`src/rtl/bpi_flash_seq_if.sv`:
```
// Bundles the command port, read-data stream and flash-controller streams of bpi_flash_seq.
// The master modport is the sequencer's view; slave is the command source / controller view.
interface bpi_flash_seq_if #(
  parameter int C_MEM_WIDTH  = 16,
  parameter int C_ADDR_WIDTH = 26,
  parameter int C_LEN_WIDTH  = 16
);
  logic [1:0]              s_cmd_op;
  logic [C_ADDR_WIDTH-1:0] s_cmd_addr;
  logic [C_LEN_WIDTH-1:0]  s_cmd_len;
  logic [C_MEM_WIDTH-1:0]  s_cmd_data;
  logic                    s_cmd_valid;
  logic                    s_cmd_ready;
  logic [C_MEM_WIDTH-1:0]  m_axis_data_tdata;
  logic                    m_axis_data_tvalid;
  logic                    m_axis_data_tlast;
  logic                    done;
  logic                    error;
  logic [7:0]              status;
  logic                    ctrl_mode;
  logic [C_ADDR_WIDTH-1:0] m_axis_rd_tdata;
  logic                    m_axis_rd_tvalid;
  logic                    m_axis_rd_tready;
  logic [C_MEM_WIDTH-1:0]  s_axis_rd_tdata;
  logic                    s_axis_rd_tvalid;
  logic [C_MEM_WIDTH-1:0]  m_axis_wr_tdata;
  logic [C_ADDR_WIDTH-1:0] m_axis_wr_tdest;
  logic                    m_axis_wr_tvalid;
  logic                    m_axis_wr_tready;

  modport master (
    input  s_cmd_op, s_cmd_addr, s_cmd_len, s_cmd_data, s_cmd_valid,
    output s_cmd_ready,
    output m_axis_data_tdata, m_axis_data_tvalid, m_axis_data_tlast,
    output done, error, status, ctrl_mode,
    output m_axis_rd_tdata, m_axis_rd_tvalid,
    input  m_axis_rd_tready,
    input  s_axis_rd_tdata, s_axis_rd_tvalid,
    output m_axis_wr_tdata, m_axis_wr_tdest, m_axis_wr_tvalid,
    input  m_axis_wr_tready
  );

  modport slave (
    output s_cmd_op, s_cmd_addr, s_cmd_len, s_cmd_data, s_cmd_valid,
    input  s_cmd_ready,
    input  m_axis_data_tdata, m_axis_data_tvalid, m_axis_data_tlast,
    input  done, error, status, ctrl_mode,
    input  m_axis_rd_tdata, m_axis_rd_tvalid,
    output m_axis_rd_tready,
    output s_axis_rd_tdata, s_axis_rd_tvalid,
    input  m_axis_wr_tdata, m_axis_wr_tdest, m_axis_wr_tvalid,
    output m_axis_wr_tready
  );
endinterface

```
`src/rtl/bpi_flash_seq.sv`:
```
// BPI flash command sequencer: expands read/program/erase/unlock requests into controller
// word streams, polls SR7 for completion and reports done/error/status.
// state      | meaning
// IDLE       | accepting a command
// WR_STEP    | writing the op's command words (ctrl_mode=1)
// RD_ISSUE   | streaming burst read addresses, tvalid held high
// RD_DRAIN   | waiting for the last burst word
// POLL_ISSUE | issuing one status read
// POLL_WAIT  | waiting for the status word
// CLEAR      | optional 0x0050 then 0x00FF back to read-array
// FINISH     | one-cycle done pulse
module bpi_flash_seq #(
  parameter int C_MEM_WIDTH  = 16,
  parameter int C_ADDR_WIDTH = 26,
  parameter int C_LEN_WIDTH  = 16,
  parameter int C_POLL_LIMIT = 1048576
) (
  input logic            clk,
  input logic            rst,
  bpi_flash_seq_if.master bus
);
  localparam int PW = $clog2(C_POLL_LIMIT + 1);
  localparam logic [C_MEM_WIDTH-1:0] W_FF = C_MEM_WIDTH'('h00FF);
  localparam logic [C_MEM_WIDTH-1:0] W_40 = C_MEM_WIDTH'('h0040);
  localparam logic [C_MEM_WIDTH-1:0] W_20 = C_MEM_WIDTH'('h0020);
  localparam logic [C_MEM_WIDTH-1:0] W_D0 = C_MEM_WIDTH'('h00D0);
  localparam logic [C_MEM_WIDTH-1:0] W_60 = C_MEM_WIDTH'('h0060);
  localparam logic [C_MEM_WIDTH-1:0] W_50 = C_MEM_WIDTH'('h0050);

  typedef enum logic [2:0] {
    IDLE, WR_STEP, RD_ISSUE, RD_DRAIN, POLL_ISSUE, POLL_WAIT, CLEAR, FINISH
  } state_t;

  state_t                  state, state_nxt;
  logic                    rdy_q, mode_q, wr_vld_q, rd_vld_q, error_q;
  logic [1:0]              op_q, step_q;
  logic [C_ADDR_WIDTH-1:0] addr_q;
  logic [C_LEN_WIDTH-1:0]  len_q;
  logic [C_MEM_WIDTH-1:0]  data_q, wr_dat_q, dout_q;
  logic                    dout_vld_q, dout_last_q;
  logic [C_LEN_WIDTH:0]    iss_cnt, ret_cnt;
  logic [PW-1:0]           poll_cnt;
  logic [7:0]              status_q;

  logic                    cmd_fire, wr_fire, rd_fire, iss_last, ret_last;
  logic                    step_last, poll_end, poll_err, at_limit, in_burst;
  logic [7:0]              sr;
  logic [C_MEM_WIDTH-1:0]  step_word, clr_word;

  assign cmd_fire = bus.s_cmd_valid & rdy_q;
  assign wr_fire  = wr_vld_q & bus.m_axis_wr_tready;
  assign rd_fire  = rd_vld_q & bus.m_axis_rd_tready;
  assign iss_last = (iss_cnt == {1'b0, len_q});
  assign ret_last = (ret_cnt == {1'b0, len_q});
  assign in_burst = (state == RD_ISSUE) || (state == RD_DRAIN);
  assign sr       = bus.s_axis_rd_tdata[7:0];
  assign at_limit = (poll_cnt == PW'(C_POLL_LIMIT));
  assign poll_end = sr[7] | at_limit;
  // SR7 wins over the limit: a ready status on the last allowed poll is not a timeout
  assign poll_err = sr[7] ? (|sr[5:1]) : 1'b1;
  assign clr_word = (step_q == 2'd0) ? W_50 : W_FF;

  always_comb begin
    step_word = W_FF;
    step_last = (step_q == 2'd1);
    case (op_q)
      2'd0: step_last = (step_q == 2'd0);
      2'd1: step_word = (step_q == 2'd0) ? W_40 : data_q;
      2'd2: step_word = (step_q == 2'd0) ? W_20 : W_D0;
      default: begin
        step_word = (step_q == 2'd0) ? W_60 : (step_q == 2'd1) ? W_D0 : W_FF;
        step_last = (step_q == 2'd2);
      end
    endcase
  end

  always_ff @(posedge clk) begin
    if (rst) state <= IDLE;
    else     state <= state_nxt;
  end

  always_comb begin
    state_nxt = state;
    case (state)
      IDLE:       if (cmd_fire) state_nxt = WR_STEP;
      WR_STEP:    if (wr_fire && step_last)
                    state_nxt = (op_q == 2'd0) ? RD_ISSUE :
                                (op_q == 2'd3) ? FINISH : POLL_ISSUE;
      RD_ISSUE:   if (rd_fire && iss_last) state_nxt = RD_DRAIN;
      RD_DRAIN:   if (bus.s_axis_rd_tvalid && ret_last) state_nxt = FINISH;
      POLL_ISSUE: if (rd_fire) state_nxt = POLL_WAIT;
      POLL_WAIT:  if (bus.s_axis_rd_tvalid) state_nxt = poll_end ? CLEAR : POLL_ISSUE;
      CLEAR:      if (wr_fire && step_q == 2'd1) state_nxt = FINISH;
      FINISH:     state_nxt = IDLE;
      default:    state_nxt = IDLE;
    endcase
  end

  always_ff @(posedge clk) begin
    if (rst) begin
      rdy_q <= 1'b0;  mode_q <= 1'b0;  wr_vld_q <= 1'b0;  rd_vld_q <= 1'b0;
      error_q <= 1'b0;  op_q <= '0;  step_q <= '0;  addr_q <= '0;  len_q <= '0;
      data_q <= '0;  wr_dat_q <= '0;  dout_q <= '0;  dout_vld_q <= 1'b0;
      dout_last_q <= 1'b0;  iss_cnt <= '0;  ret_cnt <= '0;  poll_cnt <= '0;
      status_q <= '0;
    end else begin
      rdy_q       <= (state_nxt == IDLE);
      dout_vld_q  <= 1'b0;
      dout_last_q <= 1'b0;
      case (state)
        IDLE: if (cmd_fire) begin
          op_q     <= bus.s_cmd_op;
          addr_q   <= bus.s_cmd_addr;
          len_q    <= bus.s_cmd_len;
          data_q   <= bus.s_cmd_data;
          step_q   <= '0;
          iss_cnt  <= '0;
          ret_cnt  <= '0;
          poll_cnt <= '0;
          error_q  <= 1'b0;
          status_q <= '0;
        end
        // mode flips a full cycle before any valid is raised on the new stream
        WR_STEP, CLEAR: begin
          if (!mode_q) mode_q <= 1'b1;
          else if (wr_fire) begin
            wr_vld_q <= 1'b0;
            step_q   <= step_q + 2'd1;
          end else if (!wr_vld_q) begin
            wr_vld_q <= 1'b1;
            wr_dat_q <= (state == CLEAR) ? clr_word : step_word;
          end
        end
        RD_ISSUE, POLL_ISSUE: begin
          if (mode_q) mode_q <= 1'b0;
          else if (rd_fire) begin
            if (state == POLL_ISSUE) begin
              rd_vld_q <= 1'b0;
              poll_cnt <= poll_cnt + PW'(1);
            end else begin
              addr_q  <= addr_q + C_ADDR_WIDTH'(1);
              iss_cnt <= iss_cnt + (C_LEN_WIDTH + 1)'(1);
              if (iss_last) rd_vld_q <= 1'b0;
            end
          end else if (!rd_vld_q) rd_vld_q <= 1'b1;
        end
        POLL_WAIT: if (bus.s_axis_rd_tvalid) begin
          status_q <= sr;
          if (poll_end) begin
            error_q <= poll_err;
            step_q  <= poll_err ? 2'd0 : 2'd1;
          end
        end
        default: ;
      endcase
      if (in_burst && bus.s_axis_rd_tvalid) begin
        dout_q      <= bus.s_axis_rd_tdata;
        dout_vld_q  <= 1'b1;
        dout_last_q <= ret_last;
        ret_cnt     <= ret_cnt + (C_LEN_WIDTH + 1)'(1);
      end
    end
  end

  assign bus.s_cmd_ready        = rdy_q;
  assign bus.ctrl_mode          = mode_q;
  assign bus.m_axis_wr_tvalid   = wr_vld_q;
  assign bus.m_axis_wr_tdata    = wr_dat_q;
  assign bus.m_axis_wr_tdest    = addr_q;
  assign bus.m_axis_rd_tvalid   = rd_vld_q;
  assign bus.m_axis_rd_tdata    = addr_q;
  assign bus.m_axis_data_tdata  = dout_q;
  assign bus.m_axis_data_tvalid = dout_vld_q;
  assign bus.m_axis_data_tlast  = dout_last_q;
  assign bus.done               = (state == FINISH);
  assign bus.error              = error_q;
  assign bus.status             = status_q;
endmodule

```
`src/flat_wrapper.sv`:
```
// flat-port wrapper written by rule: the top's interface ports become plain ports
module bpi_flash_seq_flat 
#(
  parameter int C_MEM_WIDTH  = 16,
  parameter int C_ADDR_WIDTH = 26,
  parameter int C_LEN_WIDTH  = 16,
  parameter int C_POLL_LIMIT = 1048576
)
  (clk, rst, bus_s_cmd_op, bus_s_cmd_addr, bus_s_cmd_len, bus_s_cmd_data, bus_s_cmd_valid, bus_s_cmd_ready, bus_m_axis_data_tdata, bus_m_axis_data_tvalid, bus_m_axis_data_tlast, bus_done, bus_error, bus_status, bus_ctrl_mode, bus_m_axis_rd_tdata, bus_m_axis_rd_tvalid, bus_m_axis_rd_tready, bus_s_axis_rd_tdata, bus_s_axis_rd_tvalid, bus_m_axis_wr_tdata, bus_m_axis_wr_tdest, bus_m_axis_wr_tvalid, bus_m_axis_wr_tready);
  bpi_flash_seq_if #(.C_MEM_WIDTH(C_MEM_WIDTH), .C_ADDR_WIDTH(C_ADDR_WIDTH), .C_LEN_WIDTH(C_LEN_WIDTH)) bus_i ();
  input logic clk;
  input logic rst;
  input wire logic [$bits(bus_i.s_cmd_op)-1:0] bus_s_cmd_op;
  input wire logic [$bits(bus_i.s_cmd_addr)-1:0] bus_s_cmd_addr;
  input wire logic [$bits(bus_i.s_cmd_len)-1:0] bus_s_cmd_len;
  input wire logic [$bits(bus_i.s_cmd_data)-1:0] bus_s_cmd_data;
  input wire logic [$bits(bus_i.s_cmd_valid)-1:0] bus_s_cmd_valid;
  output wire logic [$bits(bus_i.s_cmd_ready)-1:0] bus_s_cmd_ready;
  output wire logic [$bits(bus_i.m_axis_data_tdata)-1:0] bus_m_axis_data_tdata;
  output wire logic [$bits(bus_i.m_axis_data_tvalid)-1:0] bus_m_axis_data_tvalid;
  output wire logic [$bits(bus_i.m_axis_data_tlast)-1:0] bus_m_axis_data_tlast;
  output wire logic [$bits(bus_i.done)-1:0] bus_done;
  output wire logic [$bits(bus_i.error)-1:0] bus_error;
  output wire logic [$bits(bus_i.status)-1:0] bus_status;
  output wire logic [$bits(bus_i.ctrl_mode)-1:0] bus_ctrl_mode;
  output wire logic [$bits(bus_i.m_axis_rd_tdata)-1:0] bus_m_axis_rd_tdata;
  output wire logic [$bits(bus_i.m_axis_rd_tvalid)-1:0] bus_m_axis_rd_tvalid;
  input wire logic [$bits(bus_i.m_axis_rd_tready)-1:0] bus_m_axis_rd_tready;
  input wire logic [$bits(bus_i.s_axis_rd_tdata)-1:0] bus_s_axis_rd_tdata;
  input wire logic [$bits(bus_i.s_axis_rd_tvalid)-1:0] bus_s_axis_rd_tvalid;
  output wire logic [$bits(bus_i.m_axis_wr_tdata)-1:0] bus_m_axis_wr_tdata;
  output wire logic [$bits(bus_i.m_axis_wr_tdest)-1:0] bus_m_axis_wr_tdest;
  output wire logic [$bits(bus_i.m_axis_wr_tvalid)-1:0] bus_m_axis_wr_tvalid;
  input wire logic [$bits(bus_i.m_axis_wr_tready)-1:0] bus_m_axis_wr_tready;
  assign bus_i.s_cmd_op = bus_s_cmd_op;
  assign bus_i.s_cmd_addr = bus_s_cmd_addr;
  assign bus_i.s_cmd_len = bus_s_cmd_len;
  assign bus_i.s_cmd_data = bus_s_cmd_data;
  assign bus_i.s_cmd_valid = bus_s_cmd_valid;
  assign bus_s_cmd_ready = bus_i.s_cmd_ready;
  assign bus_m_axis_data_tdata = bus_i.m_axis_data_tdata;
  assign bus_m_axis_data_tvalid = bus_i.m_axis_data_tvalid;
  assign bus_m_axis_data_tlast = bus_i.m_axis_data_tlast;
  assign bus_done = bus_i.done;
  assign bus_error = bus_i.error;
  assign bus_status = bus_i.status;
  assign bus_ctrl_mode = bus_i.ctrl_mode;
  assign bus_m_axis_rd_tdata = bus_i.m_axis_rd_tdata;
  assign bus_m_axis_rd_tvalid = bus_i.m_axis_rd_tvalid;
  assign bus_i.m_axis_rd_tready = bus_m_axis_rd_tready;
  assign bus_i.s_axis_rd_tdata = bus_s_axis_rd_tdata;
  assign bus_i.s_axis_rd_tvalid = bus_s_axis_rd_tvalid;
  assign bus_m_axis_wr_tdata = bus_i.m_axis_wr_tdata;
  assign bus_m_axis_wr_tdest = bus_i.m_axis_wr_tdest;
  assign bus_m_axis_wr_tvalid = bus_i.m_axis_wr_tvalid;
  assign bus_i.m_axis_wr_tready = bus_m_axis_wr_tready;
  bpi_flash_seq #(.C_MEM_WIDTH(C_MEM_WIDTH), .C_ADDR_WIDTH(C_ADDR_WIDTH), .C_LEN_WIDTH(C_LEN_WIDTH), .C_POLL_LIMIT(C_POLL_LIMIT)) u_core (.clk(clk), .rst(rst), .bus(bus_i));
endmodule
```
`config.mk`:
```
export PLATFORM = ihp-sg13g2
export DESIGN_NAME = bpi_flash_seq_flat
export DESIGN_NICKNAME = d
export VERILOG_FILES = /design/src/rtl/bpi_flash_seq_if.sv /design/src/rtl/bpi_flash_seq.sv /design/src/flat_wrapper.sv
export SDC_FILE = /design/constraint.sdc
export NUM_CORES = 1
export LEC_CHECK = 0
export ABC_AREA = 0
export BUFFER_PORTS_ARGS = -buffer_cell sg13g2_buf_2
export CORE_MARGIN = 20
export CORE_UTILIZATION = 30
export DETAILED_ROUTE_END_ITERATION = 8
export PLACE_DENSITY = 0.44
export SYNTH_ARGS = -nofsm -noshare
export SYNTH_HDL_FRONTEND = slang
export SYNTH_SLANG_ARGS = --single-unit
```
`constraint.sdc`:
```
create_clock -name clk -period 1.7 [get_ports clk]
set_input_delay 0.17 -clock clk [delete_from_list [all_inputs] [get_ports clk]]
set_output_delay 0.17 -clock clk [all_outputs]
set_load 0.02 [all_outputs]
```
==> results_dict.tcl, run 1 <==
set metrics [dict create \
    crit_cells 6 \
    rr_startpoint "u_core.bus.m_axis_rd_tvalid" \
    numCtsBuffers 49 \
    yosysTopAreaCell "dfrbpq_1" \
    worstSetupStartpointType "flip-flop" \
    r2r_end "u_core.bus.m_axis_rd_tdata[17]" \
    synth-main-ff-cell "dfrbpq_1" \
    wl_mm 42.51 \
    cts-htree-levels 5 \
    cp.required_ns 1.95 \
    synth_seq_cells 167 \
    finalMaxSlewViolations 0 \
    n_antenna_cell 0 \
    min_path_type "input pin to flip-flop" \
    core_mm2 0.05625 \
    viasPerCell 5.557 \
    fill_cells 3623 \
    firstDrtPassIters 6 \
    start_util_pct 30.81 \
    drv_fanout 1 \
    clk_pin_slew_ns 0.03 \
    rows 62 \
    synth.avg_cell_area_um2 15.13 \
    top_layer_used "Metal4" \
    synthTopCellsByArea "dfrbpq_1, a21oi_1, nand2_1" \
    tightest_slew_ns 0.3505 \
    whs_ns 0.01552 \
    violations "fanout limit" \
    combPwrFrac_pct 6.9 \
    outcome "finished with violations" \
    clkLatencyLatePin_ns 0.38 \
    clock_power_share_pct 40.1 \
    place_area_mm2 0.02002 \
    reg2regPathDepth 6 \
    n_tap_cell 0 \
    drv_cap 0 \
    syn_to_final_growth_pct 29.24 \
    end_kind "flip-flop" \
    synth_area_mm2 0.01733 \
    cts.sinks 167 \
    grt_max_degree 17 \
    crit_family "simple AND/OR/NAND/NOR gates" \
    path_cells "nand3b_1, o21ai_1, nand2_1, buf_4, nor3_1, nor4_1" \
    post_drt_wl_per_cell_um 26.77 \
    p_seq_share_pct 53.0 \
    fin_area_mm2 0.02239 \
    fmax_ghz 0.6754 \
    power_density_mw_per_mm2 464.4 \
    vdd_drop_max_uv 9152 \
    track_usage_pct 7.023 \
    ys_top_cells_by_count "dfrbpq_1, nand2_1, a21oi_1, buf_1, nor2_1" \
    fin_setup_tns_ns 0 \
    critical_path_buf_inv_count 1 \
    postCtsSetupRepairBufs 0 \
    vias 8824 \
    synth_top_area_share_pct 47.22 \
    pin_count 182 \
    root_buffer "buf_8" \
    netSwitchingFraction_pct 17.82 \
    grt_pass1_wl_mm 64.22 \
    hold-path-endpoint "u_core.ret_cnt[14]" \
    post-synth-top-count-cell "dfrbpq_1" \
    reg2reg_slack_ns 0.22 \
    dieArea_mm2 0.07858 \
    routabilityCongestion 0.4776 \
    fp.dieW_um 280.3 \
    grt_pass1_vias 9430 \
    wl_metal4_um 154 \
    drive_gt1_share_pct 16.18 \
    final_nets 1665 \
    path_max_fanout 8 \
    wl_metal3_mm 20.60 \
    finalSetupViolations 0 \
    p_int_mw 8.544 \
    finalHoldViolCount 0 \
    cp.arrival_ns 1.73 \
    critPathMaxStageDelay_ns 0.33 \
    worst-setup-path-type "flip-flop to flip-flop" \
    netSwitchingPower_mw 1.853 \
    period_minus_slack_ns 1.481 \
    slew_headroom_pct 86.02 \
    layout_setup_ws_ns 0.2193 \
    critPathSlowestCell "nand2_1" \
    grt_antenna_before_repair 0 \
    drtAntennaViolNets 0 \
    rsz0062_at_grt "no" \
    finalCritPeriodShare_pct 87.10 \
    skew_ns 0.008564 \
    post_cts_resized 0 \
    wl_metal2_mm 21.76 \
    fin_cells 1588 \
    drc 0 \
    syn_inst 1145 \
    die_y_um 280.3 \
    cts.path.max_buffers 3 \
    yosysSeqAreaShare_pct 47.22 \
    io_buffers 181 \
    grt_remaining_overflow 0 \
    synth.distinct_cells 34 \
    cts_hold_buf 51 \
    ys_warn_count 1 \
    holdCritStartpoint "rst" \
    dp.final_hpwl_mm 33.18 \
    cts_tree "done" \
    dpl_worst_slack_ns 0.1855 \
    detail_route.iter0.violations 244 \
    place_inst 1481 \
    whs_path_depth 2 \
    leakage_nw 2211 \
]
-- metrics by stage --
stage          total power [mW]  utilization (%)
3_3_place_gp              6.208            35.59
6_report                  10.40            39.81
3_5_place_dp              6.207            35.59
2_1_floorplan             5.927                -
5_1_grt                   10.75            39.81
4_1_cts                   10.49            39.81
-- power by group through the flow --
stage / Clock (mW) / Combinational (mW) / Sequential, mW
after floorplan: 0 / 0.370 / 5.56
after global placement: 0 / 0.649 / 5.56
after detailed placement: 0 / 0.647 / 5.56
after global routing: 4.43 / 0.801 / 5.52
final: 4.17 / 0.714 / 5.51
after CTS: 4.26 / 0.722 / 5.51
-- worst max-delay path by stage --
stage / start / end
floorplan: u_core.bus.ctrl_mode / u_core.iss_cnt[9]
global placement: u_core.state[2] / u_core.bus.m_axis_wr_tdata[13]
detailed placement: bus_m_axis_rd_tready / u_core.bus.m_axis_rd_tdata[17]
CTS: u_core.bus.m_axis_rd_tvalid / u_core.bus.m_axis_rd_tdata[17]
global route: u_core.bus.m_axis_rd_tvalid / u_core.bus.m_axis_rd_tdata[17]
finish: u_core.bus.m_axis_rd_tvalid / u_core.bus.m_axis_rd_tdata[17]
-- placed cells by master, fill, tap and decap left out, types with 51 or more instances in the layout --
master	synthesis	layout
a21oi_1	135	135
nor2_1	89	89
o21ai_1	72	72
buf_2	22	195
dfrbpq_1	167	167
buf_1	98	101
dlygate4sd3_1	0	51
tiehi	1	167
nand2_1	159	159
nand4_1	51	51
-- cell families (layout without fill, tap and decap cells) --
group / after synthesis / in the layout / share of synthesized area [%]
AO/OA/AOI/OAI: 253 / 253 / 14.22
XOR/XNOR: 54 / 54 / 4.524
buffers and inverters: 165 / 442 / 7.299
flip-flops: 167 / 167 / 47.22
multiplexers: 9 / 9 / 0.9424
other: 1 / 167 / 0.04189
AND/OR/NAND/NOR: 496 / 496 / 25.76
-- state kept, by name, indices dropped and copies added (netlist names) --
| register | cells |
|---|---|
| u_core.bus.m_axis_rd_tvalid | 1 |
| u_core.state | 3 |
| u_core.step_q | 2 |
| u_core.bus.m_axis_rd_tdata | 26 |
| u_core.len_q | 16 |
| u_core.iss_cnt | 17 |
| u_core.bus.m_axis_data_tdata | 16 |
| u_core.op_q | 2 |
| u_core.bus.status | 8 |
| u_core.bus.s_cmd_ready | 1 |
| u_core.bus.m_axis_data_tlast | 1 |
| u_core.bus.error | 1 |
| u_core.data_q | 16 |
| u_core.bus.m_axis_data_tvalid | 1 |
| u_core.bus.m_axis_wr_tdata | 16 |
| u_core.bus.ctrl_mode | 1 |
| u_core.ret_cnt | 17 |
| u_core.poll_cnt | 21 |
| u_core.bus.m_axis_wr_tvalid | 1 |
-- layer usage --
layer	track usage [%]	up-vias
Metal5	0	-
Metal4	0	0
Metal3	12.31	44
Metal2	16.12	4019
Metal1	-	4761
-- layout make-up --
class                   instances  area [µm²]  area share [%]
clock buffers                  49        1504           6.717
inverters                      36       196.0          0.8751
repair buffers                350        3387           15.13
multi-input cells             812        7875           35.16
tie cells                     167        1212           5.412
flip-flops and latches        167        8181           36.53
clock inverters                 7       38.10          0.1702
Note: power is estimated with default switching activity, not from simulation.
==> inputs of run 2 (changes only) <==
GPL_ROUTABILITY_DRIVEN = 0   (was not set)
PLACE_DENSITY = 0.46   (was 0.44)
TNS_END_PERCENT = 100   (was not set)
clock period = 1.2 ns   (was 1.7 ns; I/O delays follow)
==> run 2 against run 1 <==
  * The run ends with fanout limit, setup timing unresolved
  * Register-to-register slack lost 0.30 ns
  * Global-route usage grew 0.34 points
  * Setup slack lost 0.30 ns
  * Combinational power grew 85%
  * Routed wire length grew 4.7%
  * Flip-flop and latch count is the same
==> results_dict.tcl, run 2 (synthesis gave the netlist of run 1 again) <==
set metrics [dict create \
    outcome "finished with violations" \
    holdCritStartpoint "bus_s_cmd_addr[22]" \
    r2r_end "u_core.bus.m_axis_rd_tdata[17]" \
    dp.final_hpwl_mm 34.87 \
    finalHoldViolCount 0 \
    finalMaxSlewViolations 0 \
    drc 0 \
    worst-setup-path-type "flip-flop to flip-flop" \
    io_buffers 181 \
    grt_antenna_before_repair 0 \
    p_total_mw 15.07 \
    fmax_ghz 0.7784 \
    firstDrtPassIters 4 \
    skew_ns 0.006477 \
    rr_startpoint "u_core.bus.ctrl_mode" \
    post_drt_wl_per_cell_um 25.26 \
    final_common_cell "buf_2" \
    track_usage_pct 7.363 \
    tightest_slew_ns 0.2553 \
    dieArea_mm2 0.07858 \
    numCtsBuffers 49 \
    cts_tree "done" \
    violations "fanout limit, setup timing" \
    hold-path-endpoint "u_core.bus.m_axis_rd_tdata[22]" \
    grt_remaining_overflow 0 \
    syn_to_final_growth_pct 44.40 \
    use_metal4_pct 0.2907 \
    path_max_fanout 7 \
    core_mm2 0.05625 \
    critPathMaxStageDelay_ns 0.18 \
    worstSetupStartpointType "flip-flop" \
    detail_route.iter0.violations 296 \
    cts.path.max_buffers 3 \
    grtUsagemetal3_pct 12.83 \
    fin_setup_tns_ns -1.829 \
    fp.dieW_um 280.3 \
    finalSetupViolations 62 \
    start_util_pct 30.81 \
    fin_cells 1762 \
    die_y_um 280.3 \
    drv_cap 0 \
    min_path_type "input pin to flip-flop" \
    cts.sinks 167 \
    dpl_worst_slack_ns -0.1201 \
    cp.arrival_ns 1.52 \
    drtAntennaViolNets 0 \
    drv_fanout 1 \
    drive_gt1_share_pct 22.99 \
    use_metal2_pct 16.71 \
    final_cell_mix "buf_2, buf_1, tiehi, nand2_1, dfrbpq_1" \
    critPathSlowestCell "dfrbpq_2" \
    cts-htree-levels 5 \
    n_antenna_cell 0 \
    grt_pass1_vias 10050 \
    multi_input_area_mm2 0.008109 \
    reg2regPathDepth 9 \
    n_tap_cell 0 \
    grt_max_degree 17 \
    cp.required_ns 1.43 \
    path_cells "nand3b_1, buf_4, o21ai_1, buf_2, and2_1, buf_8, buf_1, a21oi_2, nor4_2" \
    largest_register_ffs 26 \
    slew_headroom_pct 89.82 \
    place_inst 1621 \
    place_area_mm2 0.02173 \
    clkLatencyLatePin_ns 0.38 \
    clk_pin_slew_ns 0.03 \
    reg2reg_slack_ns -0.08 \
    vias 9377 \
    vdd_drop_max_uv 15210 \
    wl_mm 44.50 \
    seqCellArea_mm2 0.008205 \
    viasPerCell 5.322 \
    rows 62 \
    fin_area_mm2 0.02502 \
    finalCritPeriodShare_pct 107.1 \
    whs_path_depth 3 \
    rsz0062_at_grt "yes" \
    power_density_mw_per_mm2 602.1 \
    gr-max-usage-layer "Metal2" \
    end_kind "flip-flop" \
    grt_pass1_wl_mm 67.72 \
    root_buffer "buf_8" \
    layout_setup_ws_ns -0.08474 \
    period_minus_slack_ns 1.285 \
    pin_count 182 \
    fill_cells 3485 \
    final_nets 1838 \
    leakage_nw 2098 \
]
-- run 2: cell types whose count changed in the layout (fill, tap and decap cells not counted), moves of 18 or more --
cell   change
buf_4     +18
buf_2     +36
buf_1     +66
buf_8     +38
-- run 2: worst max-delay path by stage --
stage | end | slack [ns] | cells past startpoint | startpoint
2_1_floorplan | u_core.bus.m_axis_rd_tdata[0] | -0.02 | 10 | u_core.bus.ctrl_mode
3_3_place_gp | u_core.bus.m_axis_rd_tdata[20] | -0.1 | 8 | u_core.state[1]
3_5_place_dp | u_core.bus.m_axis_rd_tdata[20] | -0.12 | 8 | u_core.bus.ctrl_mode
4_1_cts | u_core.bus.m_axis_rd_tdata[4] | -0.10 | 9 | u_core.bus.ctrl_mode
5_1_grt | u_core.bus.m_axis_rd_tdata[0] | -0.19 | 9 | u_core.bus.ctrl_mode
6_report | u_core.bus.m_axis_rd_tdata[17] | -0.08 | 9 | u_core.bus.ctrl_mode
-- run 2: per-stage QoR --
stage          util [%]  hold WS (ns)
2_1_floorplan         -        0.2258
3_3_place_gp      38.64        0.2844
3_5_place_dp      38.64        0.2844
4_1_cts           43.84      0.001915
5_1_grt           44.48      0.001049
6_report          44.48       0.02265
-- run 2: layout make-up --
type / count / share of cell area (%)
repair buffers: 523 / 22.98
multi-input cells: 812 / 32.41
clock buffers: 50 / 6.041
inverters: 36 / 0.7832
tie cells: 167 / 4.844
flip-flops and latches: 167 / 32.79
clock inverters: 7 / 0.1523
-- run 2: worst max-delay path, delay by kind of cell (launching register included) --
| kind | cells | cell delay, ns |
|---|---|---|
| flops | 1 | 0.18 |
| simple gates | 3 | 0.36 |
| buf+inv | 4 | 0.41 |
| compound gates | 2 | 0.19 |
-- run 2: metal layers --
layer   routed length, µm  vias up
Metal4                759        0
Metal2              22360     4172
Metal1                  -     5113
Metal3              21390       92
Metal5                  0        -
-- run 2: power by group --
part | switching [mW] | total [mW] | internal (mW)
Combinational | 0.677 | 1.32 | 0.643
Sequential | 0.0741 | 7.79 | 7.72
Clock | 1.97 | 5.96 | 3.98
-- run 2: repair_timing --
item                                   in CTS  in global routing
resized for setup                          40                 45
endpoints found under the hold margin      69                  1
setup buffers                              16                  6
pin swaps                                  39                 34
hold buffers                               61                  1
setup endpoints to repair                  73                155
==> inputs of run 3 (changes only) <==
SETUP_SLACK_MARGIN = 0.05   (was not set)
==> run 3 against run 2 <==
  * The run still ends with fanout limit, setup timing unresolved
  * Routed wire length increased by 3.7%
  * Register-to-register slack improved by 0.04 ns
  * Flip-flop and latch count unchanged
  * Die area unchanged
  * Core utilization increased by 3.4 points
  * Critical path depth decreased by 1
  * Critical endpoint is now u_core.step_q[1]
==> results_dict.tcl, run 3 (synthesis gave the netlist of run 1 again) <==
set metrics [dict create \
    numCtsBuffers 49 \
    fin_cells 1827 \
    cp.arrival_ns 1.49 \
    vdd_drop_max_uv 8173 \
    detail_route.iter0.violations 371 \
    wl_metal2_mm 24.47 \
    pin_count 182 \
    final_common_cell "buf_2" \
    drive_gt1_share_pct 32.90 \
    power_density_mw_per_mm2 566.1 \
    grt_pass1_wl_mm 69.06 \
    clock_power_share_pct 38.9 \
    cts.sinks 167 \
    grt_remaining_overflow 0 \
    final_nets 1903 \
    combPwrFrac_pct 9.9 \
    vias 9669 \
    slew_headroom_pct 89.78 \
    seqCellArea_mm2 0.008239 \
    fp.dieW_um 280.3 \
    netSwitchingPower_mw 2.756 \
    wl_metal4_um 886 \
    critPathMaxStageDelay_ns 0.20 \
    netSwitchingFraction_pct 18.08 \
    dieArea_mm2 0.07858 \
    path_max_fanout 5 \
    p_int_mw 12.48 \
    track_usage_pct 7.564 \
    n_antenna_cell 0 \
    wl_mm 46.14 \
    p_seq_share_pct 51.2 \
    path_common_cell "buf_1" \
    final_cell_mix "buf_2, buf_1, tiehi, dfrbpq_1, nand2_1" \
    cts_tree "done" \
    finalCritPeriodShare_pct 103.4 \
    utilization_pct 47.87 \
    firstDrtPassIters 4 \
    n_tap_cell 0 \
    start_util_pct 30.81 \
    grt_max_degree 17 \
    clk_pin_slew_ns 0.03 \
    whs_ns 0.03052 \
    layout_setup_ws_ns -0.04139 \
    largest_register_ffs 26 \
    finalMaxSlewViolations 0 \
    place_inst 1623 \
    worstSetupStartpointType "flip-flop" \
    period_minus_slack_ns 1.241 \
    dp.final_hpwl_mm 35.22 \
    leakage_nw 2016 \
    viasPerCell 5.292 \
    critPathSlowestCell "or4_1" \
    die_y_um 280.3 \
    path_cells "buf_1, or4_1, nor4_2, nand4_1, buf_4, buf_1, a21o_1, o21ai_1" \
    drc 0 \
    finalSetupViolations 10 \
    drv_fanout 1 \
    cts.path.max_buffers 3 \
    cts-htree-levels 5 \
    root_buffer "buf_8" \
    fin_area_mm2 0.02692 \
    tightest_slew_ns 0.2563 \
    fill_cells 3377 \
    end_kind "flip-flop" \
    finalHoldViolCount 0 \
    multi_input_area_mm2 0.008707 \
    syn_to_final_growth_pct 55.38 \
    dpl_worst_slack_ns -0.1238 \
    min_path_type "input pin to flip-flop" \
    place_area_mm2 0.02159 \
    worst-setup-path-type "flip-flop to flip-flop" \
    wl_metal3_mm 20.78 \
    clkLatencyLatePin_ns 0.38 \
    rows 62 \
    grt_antenna_before_repair 0 \
    fmax_ghz 0.8056 \
    core_mm2 0.05625 \
    drv_cap 0 \
    cp.required_ns 1.45 \
    grt_pass1_vias 10110 \
    rsz0062_at_grt "yes" \
    post_drt_wl_per_cell_um 25.26 \
    drtAntennaViolNets 0 \
    io_buffers 181 \
    outcome "finished with violations" \
    violations "fanout limit, setup timing" \
    skew_ns 0.01513 \
]
[run 3: routing by layer]
| layer | vias up | GRT usage, % | share of wire [%] |
|---|---|---|---|
| Metal5 | - | 0 | 0.0043 |
| Metal4 | 2 | 0.3510 | 1.9 |
| Metal3 | 109 | 12.48 | 45 |
| Metal2 | 4300 | 17.99 | 53 |
| Metal1 | 5258 | - | - |
[run 3: final timing paths]
| path | startpoint | cells past startpoint | slack (ns) | endpoint |
|---|---|---|---|---|
| setup / recovery | u_core.poll_cnt[3] | 8 | -0.04 | u_core.step_q[1] |
| hold / removal | bus_s_cmd_addr[2] | 5 | 0.03 | u_core.bus.m_axis_rd_tdata[2] |
| setup reg to reg | u_core.poll_cnt[3] | 8 | -0.04 | u_core.step_q[1] |
| hold reg to reg | u_core.data_q[0] | 2 | 0.29 | u_core.data_q[0] |
[run 3: layout make-up]
class / count / share of cell area [%]
Inverter: 36 / 0.7750
Tie cell: 167 / 4.502
Timing Repair Buffer: 588 / 26.03
Multi-Input combinational cell: 812 / 32.34
Clock buffer: 50 / 5.614
Clock inverter: 7 / 0.1415
Sequential cell: 167 / 30.60
[run 3: critical path, delay by kind of cell (launching register included)]
| family | cells | cell delay (ns) |
|---|---|---|
| AOI/OAI and AO/OA | 2 | 0.13 |
| and+or+nand+nor | 3 | 0.54 |
| buffers and inverters | 3 | 0.26 |
| DFF | 1 | 0.18 |
[run 3: stage by stage]
step	power (mW)	setup TNS [ns]
2_1_floorplan	8.438	-0.05757
3_3_place_gp	8.920	-2.965
3_5_place_dp	8.919	-4.530
4_1_cts	15.23	-0.1601
5_1_grt	15.77	-5.927
6_report	15.24	-0.2009
[run 3: what timing repair did]
action,in CTS,in global routing
pin swaps,116,94
gates resized for setup,167,172
endpoints found under the setup margin,147,165
endpoints found under the hold margin,79,0
hold buffers,72,0
setup buffers,42,38
[run 3: power groups by stage]
stage	clock network (mW)	logic [mW]	registers, mW
final	5.92	1.51	7.81
after floorplan	0	0.555	7.88
after global placement	0	1.05	7.87
after global routing	6.31	1.65	7.82
after CTS	6.06	1.37	7.80
after detailed placement	0	1.05	7.87
